$ cat src/rtl/fetch_pkg.sv
// Shared constants and helpers for the instruction fetch pipeline.
package fetch_pkg;

  localparam int unsigned INST_W = 32;
  localparam int unsigned PC_INC = 4;

  localparam logic [5:0] OP_J   = 6'b000010;
  localparam logic [5:0] OP_JAL = 6'b000011;

  typedef logic [INST_W-1:0] inst_t;

  function automatic logic is_jump(input inst_t inst);
    return (inst[31:26] == OP_J) || (inst[31:26] == OP_JAL);
  endfunction

endpackage

$ cat src/rtl/fetch_fifo.sv
// Instruction queue: circular buffer of (instruction, PC) pairs with occupancy count.
module fetch_fifo
  import fetch_pkg::*;
#(
  parameter int unsigned AW    = 32,
  parameter int unsigned DEPTH = 4
) (
  input  logic                     clk,
  input  logic                     clr,
  input  logic                     flush,
  input  logic                     push,
  input  inst_t                    push_inst,
  input  logic [AW-1:0]            push_pc,
  input  logic                     pop,
  output inst_t                    head_inst,
  output logic [AW-1:0]            head_pc,
  output logic [$clog2(DEPTH):0]   count
);

  localparam int unsigned PW = $clog2(DEPTH);
  localparam logic [PW:0] FULL = (PW+1)'(DEPTH);

  inst_t         mem_inst [DEPTH];
  logic [AW-1:0] mem_pc   [DEPTH];
  logic [PW-1:0] wrptr;
  logic [PW-1:0] rdptr;
  logic          do_push;
  logic          do_pop;

  // Pop is qualified by occupancy; push may proceed when full only if a pop frees the slot.
  always_comb begin
    do_pop  = pop && (count != '0);
    do_push = push && ((count != FULL) || do_pop);
  end

  always_ff @(posedge clk) begin
    if (do_push) begin
      mem_inst[wrptr] <= push_inst;
      mem_pc[wrptr]   <= push_pc;
    end
  end

  always_ff @(posedge clk) begin
    if (clr || flush) begin
      wrptr <= '0;
      rdptr <= '0;
      count <= '0;
    end else begin
      if (do_push) wrptr <= wrptr + 1'b1;
      if (do_pop)  rdptr <= rdptr + 1'b1;
      case ({do_push, do_pop})
        2'b10:   count <= count + 1'b1;
        2'b01:   count <= count - 1'b1;
        default: count <= count;
      endcase
    end
  end

  assign head_inst = mem_inst[rdptr];
  assign head_pc   = mem_pc[rdptr];

endmodule

$ cat src/rtl/fetch_pipe.sv
// Instruction fetch front end: PC, request gating, response kill and queue.
// Optional jump predecode enabled by defining FETCH_JUMP_PREDECODE_EN.
module fetch_pipe
  import fetch_pkg::*;
#(
  parameter int unsigned   AW       = 32,
  parameter int unsigned   DEPTH    = 4,
  parameter logic [AW-1:0] RESET_PC = '0
) (
  input  logic                   Clk,
  input  logic                   Clr,
  input  logic                   Redirect,
  input  logic [AW-1:0]          RedirectPC,
  output logic                   ImemReq,
  output logic [AW-1:0]          ImemAddr,
  input  inst_t                  ImemData,
  output logic                   InstValid,
  input  logic                   InstReady,
  output inst_t                  Inst,
  output logic [AW-1:0]          InstPC,
  output logic [$clog2(DEPTH):0] Count
);

  localparam int unsigned CW = $clog2(DEPTH) + 1;
  localparam logic [CW:0] DEPTH_V = (CW+1)'(DEPTH);

  logic [AW-1:0] pc;
  logic          inflight;
  logic [AW-1:0] ipc;
  logic          kill;
  logic          enq;
  logic          jump_take;
  logic [AW-1:0] jtarget;
  logic [CW:0]   occ;

  // In-flight responses reserve a queue slot so an accepted response never overflows.
  always_comb begin
    occ     = {1'b0, Count} + {{CW{1'b0}}, inflight};
    ImemReq = !Clr && !Redirect && (occ < DEPTH_V);
    enq     = inflight && !kill && !Redirect && !Clr;
  end

  assign ImemAddr = pc;

`ifdef FETCH_JUMP_PREDECODE_EN
  logic [AW-1:0] seq_pc;
  always_comb begin
    seq_pc    = ipc + AW'(PC_INC);
    jump_take = enq && is_jump(ImemData);
    jtarget   = {seq_pc[AW-1:28], ImemData[25:0], 2'b00};
  end
`else
  always_comb begin
    jump_take = 1'b0;
    jtarget   = '0;
  end
`endif

  always_ff @(posedge Clk) begin
    if (Clr) begin
      pc       <= RESET_PC;
      inflight <= 1'b0;
      ipc      <= '0;
      kill     <= 1'b0;
    end else begin
      inflight <= ImemReq;
      kill     <= jump_take;
      if (ImemReq) ipc <= pc;
      // External redirect outranks a predecoded jump; both override sequential advance.
      if (Redirect)       pc <= {RedirectPC[AW-1:2], 2'b00};
      else if (jump_take) pc <= jtarget;
      else if (ImemReq)   pc <= pc + AW'(PC_INC);
    end
  end

  assign InstValid = (Count != '0) && !Redirect && !Clr;

  fetch_fifo #(
    .AW    (AW),
    .DEPTH (DEPTH)
  ) u_fifo (
    .clk       (Clk),
    .clr       (Clr),
    .flush     (Redirect),
    .push      (enq),
    .push_inst (ImemData),
    .push_pc   (ipc),
    .pop       (InstValid && InstReady),
    .head_inst (Inst),
    .head_pc   (InstPC),
    .count     (Count)
  );

endmodule
$ cat config.mk
export PLATFORM = asap7
export DESIGN_NAME = fetch_pipe
export DESIGN_NICKNAME = d
export VERILOG_FILES = /design/src/rtl/fetch_pkg.sv /design/src/rtl/fetch_fifo.sv /design/src/rtl/fetch_pipe.sv
export SDC_FILE = /design/constraint.sdc
export NUM_CORES = 1
export LEC_CHECK = 0
export ABC_AREA = 0
export ABC_CLOCK_PERIOD_IN_PS = 480
export BUFFER_PORTS_ARGS = -buffer_cell BUFx2_ASAP7_75t_R
export CAP_MARGIN = 10
export CORE_ASPECT_RATIO = 1.5
export CORE_UTILIZATION = 25
export CORNER = TC
export CTS_CLUSTER_DIAMETER = 5
export DETAILED_ROUTE_END_ITERATION = 10
export SETUP_SLACK_MARGIN = 30.0
export SKIP_CTS_REPAIR_TIMING = 1
export SLEW_MARGIN = 10
export SYNTH_ARGS = -nofsm -noshare
export SYNTH_HDL_FRONTEND = slang
export SYNTH_SLANG_ARGS = --single-unit
$ cat constraint.sdc
# times in ps, capacitances in fF
create_clock -name Clk -period 480 [get_ports Clk]
set_input_delay 144 -clock Clk [delete_from_list [all_inputs] [get_ports Clk]]
set_output_delay 144 -clock Clk [all_outputs]
set_load 2 [all_outputs]
==> results of run 1 <==
==> through the flow <==
| step | power [W] | cell area (sq um) |
|---|---|---|
| finish | 0.00237 | 256 |
| global route | 0.00243 | 256 |
| CTS | 0.00238 | 249 |
| detailed placement | 0.00120 | 228 |
| global placement | 0.00120 | 228 |
| floorplan | 0.00112 | 213 |
==> where the power goes <==
part,internal [W],switching [W]
Combinational,0.000150,0.000129
Clock,0.000762,0.000419
Sequential,0.000873,0.0000350
==> cells in the mapped netlist, drive strengths merged <==
cell type  number
AND3           15
AOI22           1
TIELO           1
AO32           22
AND5            2
NOR2          147
BUF           129
AND2          134
AO31            1
AOI211          1
OAI22           1
NAND2         157
AO22            2
XNOR2           6
AOI21          68
AND4            3
XOR2            2
OA211          92
OR5             7
OA21          100
NAND3           1
OAI21           4
INV           173
OR4            16
AO221           1
OR2             3
OR3            15
AO21          272
NOR3            3
DFFHQN        318
==> sequential cells by signal, summed over array words and instances, names as in the netlist, named ones only <==
name             flops
inflight             1
u_fifo.mem_inst    128
ImemAddr            30
u_fifo.rdptr         2
ipc                 30
u_fifo.wrptr         2
u_fifo.mem_pc      120
u_fifo.count         3
==> how the worst max path moves through the flow <==
stage | to | from | depth (start not counted)
after global routing | Inst[1] | register | 3
after floorplan | ImemReq | Clr | 6
after CTS | InstPC[2] | register | 5
after detailed placement | u_fifo.mem_inst[1][30] | Redirect | 6
final | Inst[1] | register | 3
after global placement | ImemAddr[22] | Redirect | 7
==> worst max-delay path, delay by kind of cell, from the launching register on <==
kind / cells / cell delay (ps)
buffers and inverters: 2 / 80
DFF: 1 / 72
AOI/OAI and AO/OA: 1 / 50
==> metal layers <==
metal  vias up  wire length [um]
M1        5917                 -
M2        8148              2040
M3         725              2540
M4         135               375
M5           0               145
M6           0                 0
M7           -                 0
==> logic make-up after synthesis <==
logic type	Yosys count	synth area share (%)
compound gates	565	26.7
simple gates	503	21.0
flops	318	43.5
buf+inv	302	8.16
xor+xnor	8	0.609
other cells	1	0.0205
==> layout make-up <==
type | instances | area, sq um
clock buffer | 62 | 16.8
clock inverter | 16 | 3.78
fill | 3688 | 593
inverter | 173 | 7.64
multi-input combinational | 1076 | 103
sequential | 318 | 92.8
tap | 264 | 7.70
tie | 4 | 0.175
timing repair buffer | 228 | 23.6
timing repair inverter | 1 | 0.0583
==> impl_metrics.toml, run 1 <==
[setup_path]
endpoint_kind = "output pin"
cp.arrival_ps = 348
regToRegSetupSlack_ps = 115
cp.required_ps = 336
rr_worst_depth = 6
worstSetupPathType = "register to output pin"
r2r_start = "u_fifo.count[2]"
slowest_delay_ps = 72
cp_max_fo = 62
startpoint_type = "register"
slowest_stage = "DFFHQNx2"
r2r_end = "u_fifo.mem_inst[2][5]"
path_cells = "BUFx5 > AO21x1 > BUFx2"

[grt]
grt_max_degree = 63
grt_overflow = 0
track_usage_pct = 5.94
grt_pass1_wl_um = 7490
grt.busiest_layer = "M2"
m2_usage_pct = 13.1
global_route.usage.m3_pct = 12.5
grt_pass1_vias = 14100
grt_use_m4_pct = 1.75

[synthesis]
synthCells = 1697
synthDistinctLibCells = 36
synth_area_leaders = "DFFHQNx1 (44%), AO21x1 (11%), NAND2x1 (6.4%), NOR2x1 (6.0%), AND2x2 (5.5%)"
ys_seq_area_share_pct = 43.5
synth_top_area_cell = "DFFHQNx1"
syn_area_sq_um = 213
avgSynthCellArea_sq_um = 0.126
ys_seq_elements = 318
yosys_warnings = 1
synth_top_area_share_pct = 43.5

[timing]
maxSlewViolCount = 0
hold_viol = 0
setup_tns_ps = -133
fin_crit_sh_pct = 103
skew_ps = 10.7
worstMarginPinSlew_ps = 185
period_needed_ps = 492
fmax_mhz = 2030
rsz0062_at_grt = "true"
setup_violations = 22
hold_slack_ps = 54.6
fin_ws_ps = -12.2
slew_headroom_pct = 42.2

[finish]
final_core_utilization_pct = 30.2
mostFrequentLayoutCells = "DFFHQNx1 (313), AO21x1 (268), INVx1 (171), NAND2x1 (155), BUFx2 (147)"
fin_cells = 2142
insertedDiodeCount = 0
mostFrequentLayoutCell = "DFFHQNx1"
area_growth_syn_to_layout_pct = 20.1
final_nets = 1913
drive_gt1_share_pct = 35.2

[floorplan]
top_level_ports = 169
rows = 132
die_h_um = 37.8
die_area_sq_um = 976
die_w_um = 25.8
core_area_sq_um = 849
start_util_pct = 25.1

[power_and_ir_drop]
vdd_drop_max_v = 0.00309
powerDensity_mw_per_mm2 = 9250
power.leakage_nw = 272

[detailed_routing]
drt_iter0_markers = 278
antenna_left = 0
viasPerCell = 6.97
finalWirelength_um = 5110
wl_per_cell_um = 2.38
dr.pass1.iters = 4
drc = 0
vias = 14900

[min_path]
min_from = "u_fifo.mem_pc[1][26]"
hold_end = "u_fifo.mem_pc[1][26]"
min_path_type = "register to register"
min_path_cells = 1

[cts]
path_clk_slew_ps = 12
cts_tree = "built"
clockRootBuffer = "BUFx8"
insertion_delay_ps = 99
cts_max_path_buffers = 3
cts.sinks = 318
cts_buffers = 43
cts_max_level = 2

[placed_design]
dpl_worst_slack_ps = 45.2
portBuffers = 162
hpwl_um = 3310
gp_congestion = 0.534
dp_cells = 2038

[outcome]
outcome = "finished with violations"
violations = "negative setup slack"

[flow_run]
drv_cap = 0
No activity file was read; power rests on OpenSTA's default activity.
==> inputs of run 2 (changes only) <==
==> constraint.sdc (replaced) <==
# times in ps, capacitances in fF
create_clock -name Clk -period 480 [get_ports Clk]
set_input_delay 48 -clock Clk [delete_from_list [all_inputs] [get_ports Clk]]
set_output_delay 48 -clock Clk [all_outputs]
set_load 2 [all_outputs]
==> run 2 against run 1 <==
The flow now finishes without violations. Power down 0.90%. First-iteration DRC count down 20%. Flip-flop and latch count unchanged. Critical path depth up 1. Critical endpoint is now Inst[3]. Highest routed layer unchanged. Design area down 0.37%. Die area unchanged. Wire length down 2.4%. Clock skew down 0.42 ps. Final cell count up 3.3%. Largest power group unchanged. Register-to-register slack worse by 4 ps. Critical path type unchanged.
==> impl_metrics.toml, run 2 (synthesis results as in run 1) <==
[timing]
setup_violations = 0
rsz0062_at_grt = "false"
skew_ps = 10.3
slew_headroom_pct = 32.3
fin_ws_ps = 44.6
hold_slack_ps = 8.45
worstMarginPinSlew_ps = 216
setup_tns_ps = 0
period_needed_ps = 435
fin_crit_sh_pct = 90.7
maxSlewViolCount = 0
fmax_mhz = 2300
hold_viol = 0

[grt]
track_usage_pct = 5.91
grt_overflow = 0
grt_pass1_wl_um = 7410
grt_max_degree = 93
grt_pass1_vias = 13700

[detailed_routing]
drc = 0
dr_wl_m3_um = 2450
drt_iter0_markers = 222
wl_per_cell_um = 2.25
viasPerCell = 6.86
drt-m2-wl_um = 2050
vias = 15200
antenna_left = 0
finalWirelength_um = 4980
wl_m4_um = 347
dr.pass1.iters = 4

[power_and_ir_drop]
switchingPower_w = 0.000594
comb_power_share_pct = 12.2
powerDensity_mw_per_mm2 = 9200
vdd_drop_max_v = 0.00294
power_frac_clock_pct = 49.1
intPower_w = 0.00175
power.leakage_nw = 253
p_total_w = 0.00235
sequentialPowerShare_pct = 38.7
switching_share_pct = 25.3

[outcome]
outcome = "complete, no violations"

[cts]
clockRootBuffer = "BUFx8"
path_clk_slew_ps = 13
cts_buffers = 41
cts_tree = "built"
cts_max_path_buffers = 3
cts.sinks = 318
insertion_delay_ps = 98
cts_max_level = 2

[placed_design]
hpwl_um = 3180
dpl_worst_slack_ps = 89.1
gp_congestion = 0.532
portBuffers = 162

[floorplan]
die_h_um = 37.8
core_area_sq_um = 849
die_area_sq_um = 976
start_util_pct = 25.1
top_level_ports = 169
die_w_um = 25.8
rows = 132

[finish]
mostFrequentLayoutCells = "DFFHQNx1 (316), BUFx2 (275), AO21x1 (271), INVx1 (171), NAND2x1 (157)"
mostFrequentLayoutCell = "DFFHQNx1"
reg_top3 = "u_fifo.mem_inst: 128 flops, u_fifo.mem_pc: 120 flops"
final_nets = 1984
drive_gt1_share_pct = 37.0
largest_reg_flops = 128
area_growth_syn_to_layout_pct = 19.7
insertedDiodeCount = 0
final_core_utilization_pct = 30.0
top_register = "u_fifo.mem_inst"

[setup_path]
cp.required_ps = 432
cp.arrival_ps = 387
endpoint_kind = "output pin"
worstSetupPathType = "register to output pin"
startpoint_type = "register"
regToRegSetupSlack_ps = 111
cp_max_fo = 48

[min_path]
min_path_type = "input pin to register"

[flow_run]
drv_cap = 0
==> run 2: cell count changes in the layout (fill, tap and decap cells not counted), moves of 3 or more <==
cell      delta
AO21x1       +3
AO21x2       -3
BUFx12f     -20
BUFx16f      -3
BUFx2      +128
BUFx3       -15
BUFx4f       -5
BUFx6f      -16
DFFHQNx1     +3
DFFHQNx2     -3
INVx3        +6
==> run 2: through the flow <==
stage / area, sq um / instances
5_1_grt: 255 / 2213
6_report: 255 / 2213
3_3_place_gp: 226 / 2026
2_1_floorplan: 213 / 1700
3_5_place_dp: 226 / 2026
4_1_cts: 247 / 2102
==> run 2: final timing paths <==
kind / from / to / depth (start not counted)
setup / recovery: register / Inst[3] / 4
hold / removal: ImemData[15] / u_fifo.mem_inst[3][15] / 4
setup reg to reg: inflight / u_fifo.mem_inst[2][9] / 6
hold reg to reg: u_fifo.mem_pc[1][17] / u_fifo.mem_pc[1][17] / 1
==> run 2: power groups by stage <==
stage | logic [W] | registers [W] | clock network (W)
after detailed placement | 0.000274 | 0.000928 | 0
final | 0.000286 | 0.000908 | 0.00115
after floorplan | 0.000198 | 0.000921 | 0
after CTS | 0.000276 | 0.000908 | 0.00116
after global routing | 0.000304 | 0.000909 | 0.00120
after global placement | 0.000273 | 0.000927 | 0
==> run 2: layout make-up <==
type	instances	area, sq um
inverters	173	7.61
well taps	264	7.70
repair buffers	302	23.2
flip-flops and latches	318	92.8
fillers	3611	594
clock inverters	22	5.00
tie cells	4	0.175
clock buffers	54	15.6
multi-input cells	1076	103
==> run 2: critical path, cell delays in order, from the launching register on <==
cell,delay (ps)
DFFHQNx3,106
BUFx10,54
OA211x2,51
AO21x1,25
BUFx2,24
==> run 2: layer usage <==
metal / up-vias / global-route usage, % / part of all wire [%]
M7: - / 0 / 0
M6: 0 / 0 / 0
M5: 0 / 1.57 / 2.7
M4: 124 / 1.58 / 7.0
M3: 677 / 12.2 / 49
M2: 8313 / 13.4 / 41
M1: 6060 / - / -
==> inputs of run 3 (changes only) <==
ABC_AREA = 1   (was 0)
TNS_END_PERCENT = 100   (was default)
==> run 3 against run 2 <==
Core utilization decreased by 0.38 points. Register-to-register slack got worse by 38 ps. Maximum frequency increased by 2.1%. Critical path depth increased by 1. Clock-buffer cell count unchanged. Worst setup slack improved by 8.8 ps. Via count decreased by 1.6%. Clock skew increased by 0.21 ps. Largest cell class unchanged. Clock power decreased by 3%. Wire length decreased by 1.8%. Sequential share of layout area decreased by 0.30 points. Power decreased by 1.7%. Largest power group unchanged.
==> impl_metrics.toml, run 3 <==
[power_and_ir_drop]
power.leakage_nw = 244
p_total_w = 0.00231
powerDensity_mw_per_mm2 = 8970
vdd_drop_max_v = 0.00276

[timing]
setup_violations = 0
maxSlewViolCount = 0
period_needed_ps = 427
fmax_mhz = 2340
setup_tns_ps = 0
hold_slack_ps = 4.06
fin_crit_sh_pct = 88.9
skew_ps = 10.5
slew_headroom_pct = 39.6
rsz0062_at_grt = "true"
hold_viol = 0
worstMarginPinSlew_ps = 193

[synthesis]
synth_top_area_share_pct = 42.3
synth_area_leaders = "DFFHQNx1 (42%), AO21x1 (13%), NAND2x1 (12%), OA21x2 (8.8%), NOR2x1 (4.8%)"
synthDistinctLibCells = 32
syn_area_sq_um = 219
ys_seq_area_share_pct = 42.3
async_flop_share_pct = 0
yosysMostFrequentCell = "AO21x1"
synth_top_area_cell = "DFFHQNx1"
synthCells = 1726
avgSynthCellArea_sq_um = 0.127
yosys_warnings = 1
netlist_top_cells_count = "AO21x1 (333), DFFHQNx1 (318), NAND2x1 (308), OA21x2 (189), INVx1 (145)"
synthFlopType = "DFFHQNx1"
ys_seq_elements = 318

[setup_path]
rr_worst_depth = 8
worstSetupPathType = "register to output pin"
endpoint_kind = "output pin"
critPathBufInv = 2
critPathTopFamily = "buffers and inverters"
slowest_stage = "DFFHQNx1"
startpoint_type = "register"
slowest_delay_ps = 79
cp.arrival_ps = 379
cp_max_fo = 53
cp.required_ps = 432
path_cells = "NOR2x1 > NAND2x1 > NAND2x2 > INVx4 > BUFx2"
crit_cells = 5

[min_path]
min_path_type = "input pin to register"
min_path_cells = 4

[floorplan]
die_h_um = 38.2
start_util_pct = 25.3
top_level_ports = 169
die_w_um = 26.2
die_area_sq_mm = 0.00100
rows = 133
core_area_sq_um = 867

[flow_run]
drv_cap = 0

[finish]
fin_cells = 2234
final_nets = 2005
largest_reg_flops = 128
nFillCells = 3724
fin_area_sq_um = 257
area_growth_syn_to_layout_pct = 17.4
insertedDiodeCount = 0
mostFrequentLayoutCell = "AO21x1"
reg_top3 = "u_fifo.mem_inst: 128 flops, u_fifo.mem_pc: 120 flops"
mostFrequentLayoutCells = "AO21x1 (329), DFFHQNx1 (316), NAND2x1 (308), BUFx2 (269), OA21x2 (189)"
drive_gt1_share_pct = 31.1
top_register = "u_fifo.mem_inst"

[cts]
clockRootBuffer = "BUFx8"
cts_buffers = 40
cts.sinks = 318
cts_max_path_buffers = 3
path_clk_slew_ps = 13
insertion_delay_ps = 95
cts_tree = "built"
cts_max_level = 2

[grt]
grt_overflow = 0
grt_max_degree = 125
track_usage_pct = 5.78
grt_pass1_vias = 13900
grt_pass1_wl_um = 7420

[outcome]
outcome = "complete, no violations"

[detailed_routing]
wl_per_cell_um = 2.19
vias = 14900
drc = 0
dr.pass1.iters = 3
drt_iter0_markers = 216
viasPerCell = 6.68
finalWirelength_um = 4890
antenna_left = 0

[placed_design]
hpwl_um = 3240
dp_cells = 2048
gp_congestion = 0.533
portBuffers = 162
placed_cell_area_sq_um = 229
[run 3: changes by cell type after synthesis, moves of 16 or more]
cell     before  now
NAND2x1     157  308
OA21x2      100  189
AO32x1       22    2
AO21x1      271  333
NOR2x1      147  120
OR4x1        16    0
OA211x2      92   16
INVx1       172  145
AND2x2      134   14
BUFx2       109   69
BUFx4f        0   27
[run 3: through the flow]
step / worst slack (ps) / util [%]
floorplan: 189 / -
global placement: 53.3 / 26.5
detailed placement: 50.4 / 26.5
CTS: 27.0 / 28.7
global route: 30.3 / 29.7
finish: 53.4 / 29.7
[run 3: area by class of cell]
cell class	count	area, sq um	share of cell area, %
Multi-Input combinational cell	1127	107	41.6
Clock buffer	54	15.3	5.93
Inverter	148	6.60	2.57
Timing Repair Buffer	298	23.5	9.15
Tap cell	266	7.76	3.02
Sequential cell	318	92.8	36.1
Clock inverter	19	4.05	1.58
Tie cell	4	0.175	0.0680
[run 3: worst paths after layout]
| path | startpoint | to | slack (ps) |
|---|---|---|---|
| setup / recovery | u_fifo.count[0] | ImemReq | 53 |
| hold / removal | Redirect | u_fifo.count[0] | 4 |
| setup reg to reg | u_fifo.count[0] | u_fifo.mem_inst[0][28] | 73 |
| hold reg to reg | ImemAddr[5] | ipc[5] | 58 |
[run 3: tightest hold or removal path, cell delays in order]
cell and delay (ps):
BUFx2 18, NOR2x2 23, OAI21x1 13, AOI21x1 8
[run 3: logic make-up (layout without fill, tap and decap cells)]
kind of cell	after synthesis	after routing	share of synthesized area [%]
buf+inv	280	519	8.80
simple gates	483	483	19.8
other cells	1	4	0.0200
xor+xnor	5	5	0.366
compound gates	639	639	28.7
flops	318	318	42.3
[run 3: power by group]
part	switching, W	internal, W
Sequential	0.0000394	0.000861
Clock	0.000411	0.000700
Combinational	0.000133	0.000161
Total	0.000584	0.00172
[run 3: routing by layer]
metal	wire length, um	track usage (%)	vias to the layer above
M4	379	1.87	101
M6	0	0	0
M3	2460	12.3	607
M1	-	-	6069
M2	1940	12.6	8147
M5	113	1.28	0
M7	0	0	-
